**src/rtl/pc_gen_unit_if.sv**
```systemverilog
// Fetch request/response bundle between the PC generator and the I-cache.
// master: PC generator side (issues requests, presents responses to decode).
// slave:  I-cache side (accepts requests, signals returned fetches).
interface pc_gen_unit_if #(
    parameter int ADDR_W = 32
);
    logic              req_valid;
    logic [ADDR_W-1:0] req_pc;
    logic              req_ready;
    logic              rsp_valid;
    logic [ADDR_W-1:0] rsp_pc;
    logic              rsp_stale;

    modport master (
        output req_valid,
        output req_pc,
        output rsp_pc,
        output rsp_stale,
        input  req_ready,
        input  rsp_valid
    );

    modport slave (
        input  req_valid,
        input  req_pc,
        input  rsp_pc,
        input  rsp_stale,
        output req_ready,
        output rsp_valid
    );
endinterface

```
**src/rtl/pc_gen_unit.sv**
```systemverilog
// PcGenUnit: fetch-PC generator with an in-order FIFO of outstanding fetches.
// Every outstanding fetch carries the redirect epoch it was issued under, so
// responses that predate the latest redirect come back flagged stale.
// Optional feature macro: PC_GEN_ALIGN_CHECK_EN aligns redirect targets down to
// an instruction boundary and pulses o_misalign_fault for one cycle.
module pc_gen_unit #(
    parameter int                ADDR_W     = 32,
    parameter logic [ADDR_W-1:0] RESET_PC   = '0,
    parameter int                INST_BYTES = 4,
    parameter int                FIFO_DEPTH = 4,
    parameter int                EPOCH_W    = 2
) (
    input  logic              clk,
    input  logic              rst,
    input  logic              i_stall,
    input  logic              i_redirect_valid,
    input  logic [ADDR_W-1:0] i_redirect_pc,
    pc_gen_unit_if.master     bus,
    output logic              o_underflow_err,
    output logic              o_misalign_fault
);

    localparam int                PTR_W   = $clog2(FIFO_DEPTH);
    localparam int                CNT_W   = PTR_W + 1;
    localparam logic [CNT_W-1:0]  DEPTH_C = CNT_W'(FIFO_DEPTH);
    localparam logic [ADDR_W-1:0] INC_C   = ADDR_W'(INST_BYTES);

    logic [ADDR_W-1:0]  r_pc;
    logic [EPOCH_W-1:0] r_epoch;
    logic [CNT_W-1:0]   r_count;
    logic [PTR_W-1:0]   r_wr_ptr;
    logic [PTR_W-1:0]   r_rd_ptr;
    logic [ADDR_W-1:0]  r_fifo_pc    [FIFO_DEPTH];
    logic [EPOCH_W-1:0] r_fifo_epoch [FIFO_DEPTH];
    logic               r_underflow;

    logic               w_full;
    logic               w_req_valid;
    logic               w_fire;
    logic               w_pop;
    logic [ADDR_W-1:0]  w_redirect_pc;

    // The full check uses the registered count only, so a pop cannot refill in the same cycle.
    assign w_full      = (r_count == DEPTH_C);
    assign w_req_valid = !i_stall && !i_redirect_valid && !w_full;
    assign w_fire      = w_req_valid && bus.req_ready;
    assign w_pop       = bus.rsp_valid && (r_count != '0);

    assign bus.req_valid = w_req_valid;
    assign bus.req_pc    = r_pc;
    assign bus.rsp_pc    = r_fifo_pc[r_rd_ptr];
    assign bus.rsp_stale = (r_fifo_epoch[r_rd_ptr] != r_epoch) || i_redirect_valid;

    assign o_underflow_err = r_underflow;

`ifdef PC_GEN_ALIGN_CHECK_EN
    localparam logic [ADDR_W-1:0] OFFSET_MASK = ADDR_W'(INST_BYTES - 1);

    logic w_misaligned;
    logic r_misalign;

    assign w_redirect_pc = i_redirect_pc & ~OFFSET_MASK;
    assign w_misaligned  = |(i_redirect_pc & OFFSET_MASK);

    // One-cycle fault pulse following a redirect whose target had offset bits set.
    always_ff @(posedge clk) begin
        if (rst) begin
            r_misalign <= 1'b0;
        end else begin
            r_misalign <= i_redirect_valid && w_misaligned;
        end
    end

    assign o_misalign_fault = r_misalign;
`else
    assign w_redirect_pc    = i_redirect_pc;
    assign o_misalign_fault = 1'b0;
`endif

    // Architectural PC and epoch: a redirect wins over a fire, and stall does not block it.
    always_ff @(posedge clk) begin
        if (rst) begin
            r_pc    <= RESET_PC;
            r_epoch <= '0;
        end else if (i_redirect_valid) begin
            r_pc    <= w_redirect_pc;
            r_epoch <= r_epoch + EPOCH_W'(1);
        end else if (w_fire) begin
            r_pc    <= r_pc + INC_C;
        end
    end

    // Record each accepted request with the epoch it was issued under.
    always_ff @(posedge clk) begin
        if (w_fire) begin
            r_fifo_pc[r_wr_ptr]    <= r_pc;
            r_fifo_epoch[r_wr_ptr] <= r_epoch;
        end
    end

    // FIFO pointers wrap naturally because the depth is a power of two.
    always_ff @(posedge clk) begin
        if (rst) begin
            r_wr_ptr <= '0;
            r_rd_ptr <= '0;
            r_count  <= '0;
        end else begin
            if (w_fire) begin
                r_wr_ptr <= r_wr_ptr + PTR_W'(1);
            end
            if (w_pop) begin
                r_rd_ptr <= r_rd_ptr + PTR_W'(1);
            end
            case ({w_fire, w_pop})
                2'b10:   r_count <= r_count + CNT_W'(1);
                2'b01:   r_count <= r_count - CNT_W'(1);
                default: r_count <= r_count;
            endcase
        end
    end

    // Sticky flag for a response arriving with nothing outstanding; only reset clears it.
    always_ff @(posedge clk) begin
        if (rst) begin
            r_underflow <= 1'b0;
        end else if (bus.rsp_valid && (r_count == '0)) begin
            r_underflow <= 1'b1;
        end
    end

endmodule

```
**src/flat_wrapper.sv**
```systemverilog
// flat-port wrapper written by rule: the top's interface ports become plain ports
module pc_gen_unit_flat 
#(
    parameter int                ADDR_W     = 32,
    parameter logic [ADDR_W-1:0] RESET_PC   = '0,
    parameter int                INST_BYTES = 4,
    parameter int                FIFO_DEPTH = 4,
    parameter int                EPOCH_W    = 2
)
  (clk, rst, i_stall, i_redirect_valid, i_redirect_pc, o_underflow_err, o_misalign_fault, bus_req_valid, bus_req_pc, bus_rsp_pc, bus_rsp_stale, bus_req_ready, bus_rsp_valid);
  pc_gen_unit_if #(.ADDR_W(ADDR_W)) bus_i ();
  input  logic clk;
  input  logic rst;
  input  logic i_stall;
  input  logic i_redirect_valid;
  input  logic [ADDR_W-1:0] i_redirect_pc;
  output logic o_underflow_err;
  output logic o_misalign_fault;
  output wire logic [$bits(bus_i.req_valid)-1:0] bus_req_valid;
  output wire logic [$bits(bus_i.req_pc)-1:0] bus_req_pc;
  output wire logic [$bits(bus_i.rsp_pc)-1:0] bus_rsp_pc;
  output wire logic [$bits(bus_i.rsp_stale)-1:0] bus_rsp_stale;
  input wire logic [$bits(bus_i.req_ready)-1:0] bus_req_ready;
  input wire logic [$bits(bus_i.rsp_valid)-1:0] bus_rsp_valid;
  assign bus_req_valid = bus_i.req_valid;
  assign bus_req_pc = bus_i.req_pc;
  assign bus_rsp_pc = bus_i.rsp_pc;
  assign bus_rsp_stale = bus_i.rsp_stale;
  assign bus_i.req_ready = bus_req_ready;
  assign bus_i.rsp_valid = bus_rsp_valid;
  pc_gen_unit #(.ADDR_W(ADDR_W), .RESET_PC(RESET_PC), .INST_BYTES(INST_BYTES), .FIFO_DEPTH(FIFO_DEPTH), .EPOCH_W(EPOCH_W)) u_core (.clk(clk), .rst(rst), .i_stall(i_stall), .i_redirect_valid(i_redirect_valid), .i_redirect_pc(i_redirect_pc), .bus(bus_i), .o_underflow_err(o_underflow_err), .o_misalign_fault(o_misalign_fault));
endmodule
```
**config.mk**
```make
export PLATFORM = ihp-sg13g2
export DESIGN_NAME = pc_gen_unit_flat
export DESIGN_NICKNAME = d
export VERILOG_FILES = /design/src/rtl/pc_gen_unit_if.sv /design/src/rtl/pc_gen_unit.sv /design/src/flat_wrapper.sv
export SDC_FILE = /design/constraint.sdc
export NUM_CORES = 1
export LEC_CHECK = 0
export BUFFER_PORTS_ARGS = -buffer_cell sg13g2_buf_1
export CAP_MARGIN = 20
export CORE_ASPECT_RATIO = 1.1
export CORE_MARGIN = 24
export CORE_UTILIZATION = 38
export DETAILED_ROUTE_END_ITERATION = 10
export GPL_TIMING_DRIVEN = 0
export PLACE_DENSITY = 0.67
export SYNTH_ARGS = -nofsm -noshare
export SYNTH_HDL_FRONTEND = slang
export SYNTH_SLANG_ARGS = --single-unit
```
**constraint.sdc**
```tcl
create_clock -name clk -period 2 [get_ports clk]
set_input_delay 0.4 -clock clk [delete_from_list [all_inputs] [get_ports clk]]
set_output_delay 0.4 -clock clk [all_outputs]
set_load 0.03 [all_outputs]
```
# --- Word level (Yosys, flattened, before mapping) ---
# Memories as Yosys holds them, arrays and structs flattened. A register that Yosys moved wholly into a read port is not among the register bits.
# Cells that the tools add are included.
op_classes:
  n_addsub: 6
  eq_ne: 4
  muxes: 9
  reduce_logical: 13
op_table:
  columns: ["op", "n"]
  rows:
  - ["$mux W32", 2]
  - ["$add A32 B3 Y32 const B", 1]
  - ["$mux W2", 4]
  - ["$add A2 B1 Y2 const B", 3]
  - ["$pmux W3 S2", 1]
  - ["$logic_and A1 B1 Y1", 5]
  - ["$reduce_bool A2 Y1", 2]
  - ["$add A3 B1 Y3 const B", 1]
  - ["$eq A3 B3 Y1 const B", 1]
  - ["$logic_not A1 Y1", 3]
  - ["$logic_not A3 Y1", 1]
  - ["$reduce_bool A3 Y1", 1]
  - ["$sub A3 B1 Y3 const B", 1]
  - ["$eq A2 B1 Y1 const B", 1]
  - ["$eq A2 B2 Y1 const B", 1]
  - ["$mux W1", 2]
  - ["$ne A2 B2 Y1", 1]
  - ["$logic_or A1 B1 Y1", 1]
totals:
  regBits: 42
  ramBits: 136
  output_inout_bits: 68
  word_cells: 40
  n_memories: 2
memory_table:
  columns: ["memory", "depth", "width", "read_ports", "rd_clocked_by_memory_dff", "write_ports", "line_no", "text"]
  rows:
  - ["u_core.r_fifo_pc", 4, 32, 1, 1, 1, "pc_gen_unit.sv:33", "logic [ADDR_W-1:0] r_fifo_pc [FIFO_DEPTH];"]
  - ["u_core.r_fifo_epoch", 4, 2, 1, 1, 1, "pc_gen_unit.sv:34", "logic [EPOCH_W-1:0] r_fifo_epoch [FIFO_DEPTH];"]

# --- Longest topological paths before layout ---
# Gate-level depths: netlist (run 1).
logic_depth:
  ltp_word: 6
  depth_mapped: 10

# --- Least setup slack after synthesis (run 1) ---
# No wires, ideal clock.
synth_path:
  path_kind: "input -> register"
  from: "in i_redirect_valid"
  to: "mem u_core.r_fifo_pc[0][15]"
  arrival_ns: 1.443
  required_ns: 1.877
  slack_ns: 0.435
  path_stages: 10
  path_buffers: 4
  path_cell_list: "buf_2 or2_1 a21o_1 buf_2 inv_2 nand2_2 nor3_1 buf_4 buf_8 mux2_2"
synth_between:
  elab_chain_cells: 6
synth_lines:
  columns: ["element", "line_no", "text"]
  rows:
  - ["start: declaration", "flat_wrapper.sv:15", "input logic i_redirect_valid;"]
  - ["$logic_not A1 Y1", "pc_gen_unit.sv:45", "assign w_req_valid = !i_stall && !i_redirect_valid && !w_full;"]
  - ["$logic_and A1 B1 Y1 (2 in a row)", "pc_gen_unit.sv:45", null]
  - ["via bus_req_valid", "flat_wrapper.sv:19", "output wire logic [$bits(bus_i.req_valid)-1:0] bus_req_valid;"]
  - ["$logic_and A1 B1 Y1", "pc_gen_unit.sv:46", "assign w_fire = w_req_valid && bus.req_ready;"]
  - ["$mux W1", "pc_gen_unit.sv:95", "if (w_fire) begin"]
  - ["$mux W1 (not written as such)", "pc_gen_unit.sv:96", "r_fifo_pc[r_wr_ptr] <= r_pc;"]
  - ["end: declaration", "pc_gen_unit.sv:33", null]
# The timed path passes the listed nets, and every way through them passes these cells.

==> flow_metrics.env, run 1 <==
export IMPL_n_fill_cell=2312
export IMPL_rsz0062_at_grt="no"
export IMPL_detail_route_wl_per_cell_um=31.8
export IMPL_reg2reg_from="u_core.r_count[0]$_SDFFE_PP0P_"
export IMPL_p_leak_nw=1470
export IMPL_place_inst=981
export IMPL_fin_nets=1070
export IMPL_cts_sinks=180
export IMPL_cts_hold_buf=0
export IMPL_cp_start_kind="register"
export IMPL_ios=106
export IMPL_ys_seq_elements=180
export IMPL_grt_usage_pct=6.98
export IMPL_path_clk_slew_ns=0.03
export IMPL_clock_path_buffers=3
export IMPL_drc=0
export IMPL_max_freq_mhz=525
export IMPL_r2r_end="u_core.r_fifo_pc[0][15]$_DFFE_PP_"
export IMPL_numPortBuffers=102
export IMPL_yosysWarningCount=1
export IMPL_synthCells=664
export IMPL_routed_via_count=5796
export IMPL_core_um2=41300
export IMPL_cts_tree="done"
export IMPL_dp_hpwl_um=25900
export IMPL_cp_max_fo=8
export IMPL_max_slew_margin_pct=86.4
export IMPL_die_y_um=262
export IMPL_syn_to_final_growth_pct=24.7
export IMPL_first_pass_iters=4
export IMPL_worstSkewPairLatency_ns=0.38
export IMPL_finalSetupViolCount=0
export IMPL_hold_viol_final=0
export IMPL_critPathKind="reg -> out"
export IMPL_reg2reg_depth=10
export IMPL_cts_htree_levels=5
export IMPL_drt_total_wl_um=33100
export IMPL_avgSynthCellArea_um2=23.9
export IMPL_multi_input_area_um2=6030
export IMPL_violations="fanout limit"
export IMPL_place_gp_congestion=0.498
export IMPL_seq_area_frac_synth_pct=55.5
export IMPL_setup_ws_ns=0.0936
export IMPL_tap_cells=0
export IMPL_maxCapViolations=0
export IMPL_power_density_nw_per_um2=498
export IMPL_power_mw=9.86
export IMPL_status="finished with violations"
export IMPL_ir_drop_mv=10.7
export IMPL_critPathCapture="bus_rsp_pc[17]"
export IMPL_maxSlewViolCount=0
export IMPL_drt_initial_drc_count=258
export IMPL_fp_dieW_um=243
export IMPL_n_antenna_cell=0
export IMPL_seq_area_um2=8820
export IMPL_rrSetupSlack_ns=0.28
export IMPL_hold_path_class="in -> reg"
export IMPL_fanout_violations=1
export IMPL_ant_nets=0
export IMPL_drt_vias_per_instance=5.56
export IMPL_gr_total_overflow=0
export IMPL_root_buffer="buf_8"
export IMPL_yosys_cell_types_count=40
export IMPL_grt_max_degree=17
export IMPL_initial_core_util_pct=38.5
export IMPL_grt_pass1_wl_um=48900
export IMPL_pre_cts_ws_ns=-0.248
export IMPL_rows=56
export IMPL_post_route_period_util_pct=95.3
export IMPL_worst_endpoint_required_ns=1.60
export IMPL_grt_pass1_vias=6370
export IMPL_final_min_clock_period_ns=1.91
export IMPL_crit_path_end_kind="output port"
export IMPL_arrival_ns=1.51
export IMPL_die_area_um2=63800
export IMPL_layout_drive_gt1_share_pct=11.6
export IMPL_worst_slew_pin_slew_ns=0.341
export IMPL_layout_cells_non_filler=1042
export IMPL_antenna_found_initial=0
export IMPL_skew_ns=0.0133
export IMPL_cts_made_buffers=49
export IMPL_syn_area_um2=15900
-- Yosys cell counts, drive strengths merged --
| library cell | instances | area (um^2) |
|---|---|---|
| nor4 | 6 | 76.2 |
| tielo | 1 | 7.26 |
| nand3b | 2 | 25.4 |
| or4 | 1 | 14.5 |
| and2 | 9 | 81.6 |
| a21oi | 35 | 318 |
| tiehi | 1 | 7.26 |
| a22oi | 2 | 21.7 |
| xor2 | 16 | 232 |
| a21o | 2 | 25.4 |
| buf | 77 | 953 |
| nand2 | 17 | 127 |
| nor3 | 16 | 152 |
| a221oi | 2 | 29.0 |
| inv | 14 | 78.0 |
| and3 | 3 | 38.1 |
| nor2 | 23 | 171 |
| nor2b | 5 | 45.4 |
| nand4 | 13 | 142 |
| and4 | 6 | 87.1 |
| or3 | 1 | 12.7 |
| mux2 | 139 | 2530 |
| nand3 | 15 | 136 |
| xnor2 | 12 | 174 |
| nand2b | 1 | 9.07 |
| or2 | 3 | 29.0 |
| mux4 | 34 | 1300 |
| dfrbpq | 180 | 8820 |
| o21ai | 28 | 254 |
-- registers in the layout (all words and copies together) (netlist names), named ones only --
| name | count |
|---|---|
| u_core.bus.req_pc | 32 |
| u_core.r_wr_ptr | 2 |
| u_core.r_count | 3 |
| u_core.r_epoch | 2 |
| u_core.r_fifo_pc | 128 |
| u_core.r_fifo_epoch | 8 |
| u_core.r_rd_ptr | 2 |
| u_core.o_underflow_err | 1 |
-- cell usage in the layout (no fill, tap or decap), types with 2 or more instances in the layout --
cell type / instances
a21o_1: 2
a21oi_1: 35
a221oi_1: 2
a22oi_1: 2
and2_1: 9
and3_1: 3
and4_1: 6
buf_1: 155
buf_16: 18
buf_2: 24
buf_4: 25
buf_8: 42
dfrbpq_1: 178
dfrbpq_2: 2
inv_1: 25
mux2_1: 135
mux2_2: 4
mux4_1: 34
nand2_1: 16
nand3_1: 15
nand3b_1: 2
nand4_1: 13
nor2_1: 22
nor2b_1: 5
nor3_1: 15
nor4_1: 5
o21ai_1: 28
or2_1: 2
tiehi: 180
xnor2_1: 12
xor2_1: 16
-- metal layers --
| metal | share of wire, % | wire [um] | up-vias | track usage, % |
|---|---|---|---|---|
| Metal1 | - | - | 3117 | - |
| Metal2 | 52 | 17300 | 2592 | 17.2 |
| Metal3 | 44 | 14700 | 87 | 11.3 |
| Metal4 | 3.6 | 1180 | 0 | 0 |
| Metal5 | 0 | 0 | - | 0 |
-- report_power, final --
group | internal (mW) | switching (mW)
logic | 0.471 | 0.510
clock network | 2.39 | 1.16
registers | 5.23 | 0.0977
total | 8.09 | 1.77
-- kinds of logic (layout without fill, tap and decap cells) --
group,Yosys count,count (layout),share of synthesized area [%]
AOI/OAI and AO/OA,69,69,4.08
xor gates and xnor gates,28,28,2.56
buffers and inverters,91,290,6.49
DFF,180,180,55.5
muxes,173,173,24.1
other,2,181,0.0914
and+or+nand+nor,121,121,7.22
-- final cells by class --
type	instances	area share, %
plain buffers	75	4.76
clock buffers	49	7.59
clock inverters	12	0.330
inverters	14	0.394
multi-input cells	391	30.4
flip-flops and latches	180	44.5
tie cells	181	6.63
repair buffers	140	5.37
-- what timing repair did --
item | in CTS | in global routing
pin swaps | 1 | 2
gates resized for setup | 15 | 5
setup endpoints to repair | 25 | 23
setup buffers | 0 | 2
endpoints found under the hold margin | 0 | 0
-- metrics by stage --
step / hold slack (ns) / setup TNS (ns) / area (um^2) / util [%]
after floorplan: 0.299 / 0 / 17200 / -
after global placement: 0.272 / -0.0174 / 17900 / 43.5
after detailed placement: 0.277 / -0.270 / 18200 / 44.1
after CTS: 0.178 / 0 / 19800 / 48.0
after global routing: 0.171 / 0 / 19800 / 48.0
final: 0.197 / 0 / 19800 / 48.0
-- worst min path at each step --
| stage | start | end | slack (ns) | depth (start not counted) |
|---|---|---|---|---|
| after floorplan | u_core.r_fifo_pc[0][0]$_DFFE_PP_ | u_core.r_fifo_pc[0][0]$_DFFE_PP_ | 0.30 | 1 |
| after global placement | u_core.o_underflow_err$_SDFFE_PP0P_ | u_core.o_underflow_err$_SDFFE_PP0P_ | 0.27 | 2 |
| after detailed placement | u_core.o_underflow_err$_SDFFE_PP0P_ | u_core.o_underflow_err$_SDFFE_PP0P_ | 0.28 | 2 |
| after CTS | i_redirect_pc[1] | u_core.bus.req_pc[1]$_SDFFE_PP0P_ | 0.18 | 3 |
| after global routing | i_redirect_pc[6] | u_core.bus.req_pc[6]$_SDFFE_PP0P_ | 0.17 | 3 |
| final | rst | u_core.r_count[2]$_SDFFE_PP0P_ | 0.20 | 2 |
-- worst max-delay path: stages, from the launching register on --
cell,delay (ns)
dfrbpq_2,0.28
buf_2,0.18
buf_4,0.20
mux4_1,0.31
buf_1,0.16
Note: power is estimated with default switching activity, not from simulation.
==> run 2: changes to the inputs <==
--- a/config.mk
+++ b/config.mk
@@ -9,2 +9,4 @@
 export CAP_MARGIN = 20
+export CELL_PAD_IN_SITES_DETAIL_PLACEMENT = 0
+export CELL_PAD_IN_SITES_GLOBAL_PLACEMENT = 1
 export CORE_ASPECT_RATIO = 1.1
@@ -14,3 +16,3 @@
 export GPL_TIMING_DRIVEN = 0
-export PLACE_DENSITY = 0.67
+export PLACE_DENSITY = 0.75
 export SYNTH_ARGS = -nofsm -noshare
--- a/constraint.sdc
+++ b/constraint.sdc
@@ -3,2 +3,2 @@
 set_output_delay 0.4 -clock clk [all_outputs]
-set_load 0.03 [all_outputs]
+set_load 0.01 [all_outputs]
==> run 2 against run 1 <==
  * The flow still finishes with violations (fanout limit)
  * Die area is the same
  * Count of clock-buffer cells in the layout is the same
  * Worst hold slack lost 0.0032 ns
  * Wire length grew 2.2%
  * Flip-flop and latch count is the same
  * First-iteration DRC count shrank 17%
  * Via count grew 1.7%
  * Utilization is essentially flat
  * Clock power is essentially flat
  * Sequential power is essentially flat
  * Critical path type unchanged
==> flow_metrics.env, run 2 (synthesis results as in run 1) <==
export IMPL_status="finished with violations"
export IMPL_violations="fanout limit"
export IMPL_r2r_end="u_core.bus.req_pc[25]$_SDFFE_PP0P_"
export IMPL_gr_total_overflow=0
export IMPL_final_common_cell="tiehi"
export IMPL_first_pass_iters=4
export IMPL_p_leak_nw=1460
export IMPL_die_area_um2=63800
export IMPL_grt_pass1_vias=6560
export IMPL_cts_made_buffers=49
export IMPL_fanout_violations=1
export IMPL_skew_ns=0.00598
export IMPL_grt_max_degree=17
export IMPL_detail_route_wl_per_cell_um=32.5
export IMPL_n_antenna_cell=0
export IMPL_cts_sinks=180
export IMPL_numPortBuffers=102
export IMPL_clock_path_buffers=3
export IMPL_drc=0
export IMPL_whs_path_depth=2
export IMPL_post_route_period_util_pct=94.1
export IMPL_root_buffer="buf_8"
export IMPL_grt_pass1_wl_um=50100
export IMPL_max_slew_margin_pct=85.2
export IMPL_ios=106
export IMPL_fp_dieW_um=243
export IMPL_regMostFlops="u_core.r_fifo_pc"
export IMPL_mostFrequentLayoutCells="180 x tiehi, 178 x dfrbpq_1, 158 x buf_1"
export IMPL_syn_to_final_growth_pct=24.7
export IMPL_maxSlewViolCount=0
export IMPL_final_min_clock_period_ns=1.88
export IMPL_place_gp_congestion=0.494
export IMPL_cp_max_fo=8
export IMPL_cts_tree="done"
export IMPL_routed_via_count=5892
export IMPL_largest_register_ffs=128
export IMPL_worst_endpoint_required_ns=1.60
export IMPL_layout_drive_gt1_share_pct=11.3
export IMPL_ant_nets=0
export IMPL_drt_vias_per_instance=5.65
export IMPL_tap_cells=0
export IMPL_ir_drop_mv=9.21
export IMPL_maxCapViolations=0
export IMPL_rrSetupSlack_ns=0.22
export IMPL_crit_path_end_kind="output port"
export IMPL_path_clk_slew_ns=0.03
export IMPL_drt_total_wl_um=33800
export IMPL_grt_usage_pct=7.14
export IMPL_min_to="u_core.r_count[2]$_SDFFE_PP0P_"
export IMPL_fin_util_pct=48.0
export IMPL_finalSetupViolCount=0
export IMPL_hp_start="rst"
export IMPL_max_freq_mhz=531
export IMPL_hold_path_class="in -> reg"
export IMPL_power_density_nw_per_um2=493
export IMPL_arrival_ns=1.48
export IMPL_worst_slew_pin_slew_ns=0.371
export IMPL_rows=56
export IMPL_n_fill_cell=2326
export IMPL_cts_hold_buf=0
export IMPL_cp_start_kind="register"
export IMPL_cts_htree_levels=5
export IMPL_power_mw=9.77
export IMPL_final_cell_area_um2=19800
export IMPL_hold_viol_final=0
export IMPL_fin_nets=1070
export IMPL_dp_hpwl_um=25800
export IMPL_reg2reg_from="u_core.bus.req_pc[4]$_SDFFE_PP0P_"
export IMPL_drt_initial_drc_count=213
export IMPL_initial_core_util_pct=38.5
export IMPL_worstSkewPairLatency_ns=0.37
export IMPL_reg2reg_depth=10
export IMPL_antenna_found_initial=0
export IMPL_post_dp_cell_area_um2=18200
export IMPL_core_um2=41300
export IMPL_rsz0062_at_grt="no"
export IMPL_critPathKind="reg -> out"
export IMPL_die_y_um=262
run 2: cell count changes in the layout (fill, tap and decap cells not counted):
cell	previous run	this run
buf_1	155	158
buf_2	24	22
buf_4	25	24
run 2: metrics by stage:
step	setup WS, ns	std cells	setup TNS, ns	hold slack (ns)
floorplan	0.482	843	0	0.287
global placement	0.0390	945	0	0.271
detailed placement	-0.207	981	-0.208	0.276
CTS	0.00944	1041	0	0.184
global route	0.00311	1042	0	0.174
finish	0.117	1042	0	0.194
run 2: worst max path at each step:
stage	start	endpoint	cells past startpoint
after floorplan	i_redirect_valid	u_core.r_fifo_pc[0][15]$_DFFE_PP_	10
after global placement	i_redirect_valid	bus_rsp_stale	6
after detailed placement	i_redirect_valid	bus_rsp_stale	8
after CTS	register	bus_rsp_pc[26]	4
after global routing	register	bus_rsp_pc[24]	4
final	register	bus_rsp_pc[26]	4
run 2: worst max-delay path, cell delays in order (launching register included):
cell and delay, ns:
dfrbpq_2 0.29, buf_1 0.22, buf_4 0.23, mux4_1 0.27
buf_1 0.10
run 2: area by class of cell:
| class | instances | area [um^2] | area share, % |
|---|---|---|---|
| multi-input cells | 391 | 6030 | 30.4 |
| inverters | 14 | 78.0 | 0.394 |
| repair buffers | 140 | 1060 | 5.34 |
| tie cells | 181 | 1310 | 6.63 |
| clock buffers | 49 | 1500 | 7.59 |
| plain buffers | 75 | 940 | 4.75 |
| flip-flops and latches | 180 | 8820 | 44.5 |
| clock inverters | 12 | 65.3 | 0.330 |
run 2: timing repair:
item                                   CTS  global route
setup endpoints to repair               25            31
endpoints found under the hold margin    0             0
gates cloned                             0             0
pin swaps                                1             2
gates resized for setup                 11             5
setup buffers                            0             2
run 2: per-layer routing:
layer	GRT usage (%)	wire length, um	vias to the layer above
Metal1	-	-	3122
Metal2	17.5	18500	2702
Metal3	11.6	15000	66
Metal4	0	350	2
Metal5	0	3	-
run 2: power by group:
part,switching [mW],total (mW),internal (mW)
Clock,1.19,3.59,2.39
Sequential,0.101,5.33,5.23
Combinational,0.389,0.856,0.466
==> run 3: changes to the inputs <==
Settings changed: REMOVE_ABC_BUFFERS set to 1.
Clock period 2 ns to 1.75 ns, I/O delays scaled along.
==> run 3 against run 2 <==
  * The run still ends with fanout limit unresolved
  * Power up 14%
  * Sequential power up 15%
  * Sequential share of layout area up 0.68 points
  * Critical endpoint is now bus_rsp_stale
  * Highest routed layer is now Metal4
==> flow_metrics.env, run 3 (synthesis results as in run 1) <==
export IMPL_antenna_found_initial=0
export IMPL_tns_ns=0
export IMPL_routed_via_count=5731
export IMPL_violations="fanout limit"
export IMPL_die_area_um2=63800
export IMPL_initial_core_util_pct=38.5
export IMPL_place_inst=938
export IMPL_core_um2=41300
export IMPL_max_slew_margin_pct=87.2
export IMPL_r2r_end="u_core.bus.req_pc[30]$_SDFFE_PP0P_"
export IMPL_critPathKind="reg -> out"
export IMPL_die_y_um=262
export IMPL_syn_to_final_growth_pct=22.8
export IMPL_power_density_nw_per_um2=570
export IMPL_layout_cells_non_filler=1015
export IMPL_place_gp_congestion=0.483
export IMPL_ant_nets=0
export IMPL_arrival_ns=1.33
export IMPL_reg2reg_from="u_core.bus.req_pc[6]$_SDFFE_PP0P_"
export IMPL_finalSetupViolCount=0
export IMPL_grt_max_degree=17
export IMPL_crit_path_end_kind="output port"
export IMPL_clock_path_buffers=3
export IMPL_fin_nets=1043
export IMPL_rsz0062_at_grt="yes"
export IMPL_final_common_cell="tiehi"
export IMPL_status="finished with violations"
export IMPL_grt_usage_pct=6.88
export IMPL_cts_htree_levels=5
export IMPL_largest_register_ffs=128
export IMPL_min_to="u_core.bus.req_pc[1]$_SDFFE_PP0P_"
export IMPL_grt_pass1_wl_um=48400
export IMPL_hp_start="i_redirect_pc[1]"
export IMPL_pre_cts_ws_ns=-0.929
export IMPL_regMostFlops="u_core.r_fifo_pc"
export IMPL_n_antenna_cell=0
export IMPL_n_fill_cell=2348
export IMPL_drt_vias_per_instance=5.65
export IMPL_post_route_period_util_pct=96.2
export IMPL_ir_drop_mv=11.7
export IMPL_setup_ws_ns=0.0656
export IMPL_drc=0
export IMPL_fanout_violations=1
export IMPL_layout_drive_gt1_share_pct=9.46
export IMPL_grt_pass1_vias=6161
export IMPL_drt_total_wl_um=33000
export IMPL_numPortBuffers=104
export IMPL_ios=106
export IMPL_fp_dieW_um=243
export IMPL_cts_made_buffers=49
export IMPL_worst_slew_pin_slew_ns=0.321
export IMPL_first_pass_iters=4
export IMPL_max_freq_mhz=594
export IMPL_gr_total_overflow=0
export IMPL_p_leak_nw=1480
export IMPL_final_min_clock_period_ns=1.68
export IMPL_rows=56
export IMPL_tap_cells=0
export IMPL_drt_initial_drc_count=241
export IMPL_reg2reg_depth=8
export IMPL_rrSetupSlack_ns=0.15
export IMPL_detail_route_wl_per_cell_um=32.5
export IMPL_root_buffer="buf_8"
export IMPL_worstSkewPairLatency_ns=0.37
export IMPL_dp_hpwl_um=24400
export IMPL_cts_tree="done"
export IMPL_cp_start_kind="register"
export IMPL_cts_hold_buf=0
export IMPL_cp_max_fo=6
export IMPL_maxSlewViolCount=0
export IMPL_hold_viol_final=0
export IMPL_fin_util_pct=47.3
export IMPL_maxCapViolations=0
export IMPL_mostFrequentLayoutCells="180 x tiehi, 178 x dfrbpq_1, 154 x buf_1"
export IMPL_path_clk_slew_ns=0.03
export IMPL_hold_path_class="in -> reg"
export IMPL_whs_path_depth=3
export IMPL_cts_sinks=180
export IMPL_worst_endpoint_required_ns=1.40
export IMPL_skew_ns=0.00460
run 3: per-layer routing:
layer | up-vias | routed length [um] | share of wire, % | GRT usage, %
Metal1 | 3060 | - | - | -
Metal2 | 2622 | 17600 | 53 | 16.5
Metal3 | 49 | 15100 | 46 | 11.5
Metal4 | 0 | 285 | 0.86 | 0.0271
Metal5 | - | 0 | 0 | 0
run 3: how the worst max path moves through the flow:
stage | from | endpoint | cells after the start | slack, ns
6_report | register | bus_rsp_stale | 6 | 0.07
5_1_grt | register | bus_rsp_stale | 6 | -0.07
4_1_cts | register | bus_rsp_stale | 6 | -0.07
3_5_place_dp | i_redirect_valid | u_core.r_fifo_pc[2][31]$_DFFE_PP_ | 11 | -0.93
3_3_place_gp | i_redirect_valid | u_core.r_fifo_pc[0][15]$_DFFE_PP_ | 7 | -3.33
2_1_floorplan | i_redirect_valid | u_core.r_fifo_pc[0][15]$_DFFE_PP_ | 6 | -1.13
run 3: timing repair:
item / 4_1_cts / 5_1_grt
setup endpoints to repair: 143 / 100
resized for setup: 34 / 21
pin swaps: 4 / 3
setup buffers: 9 / 11
run 3: critical path, stage by stage, from the launching register on:
cell	delay, ns
dfrbpq_2	0.21
buf_16	0.08
buf_16	0.07
mux4_1	0.23
xnor2_1	0.10
nand3_1	0.14
buf_2	0.12
run 3: layout make-up:
type	instances	area, um^2	area share, %
sequential	180	8820	45.2
inverter	14	79.8	0.409
clock buffer	49	1500	7.71
tie	181	1310	6.73
multi-input combinational	391	6030	30.9
timing repair buffer	188	1700	8.70
clock inverter	12	65.3	0.335
run 3: power by group:
part,switching (mW),internal (mW)
combinational,0.410,0.519
sequential,0.139,5.98
clock,1.34,2.73
total,1.89,9.23
run 3: stage by stage:
| step | hold slack (ns) | power [mW] | area, um^2 |
|---|---|---|---|
| finish | 0.153 | 11.1 | 19500 |
| global route | 0.119 | 11.5 | 19500 |
| CTS | 0.129 | 11.2 | 19300 |
| detailed placement | 0.286 | 7.06 | 17500 |
| global placement | 0.274 | 7.08 | 17000 |
| floorplan | 0.286 | 6.76 | 16200 |
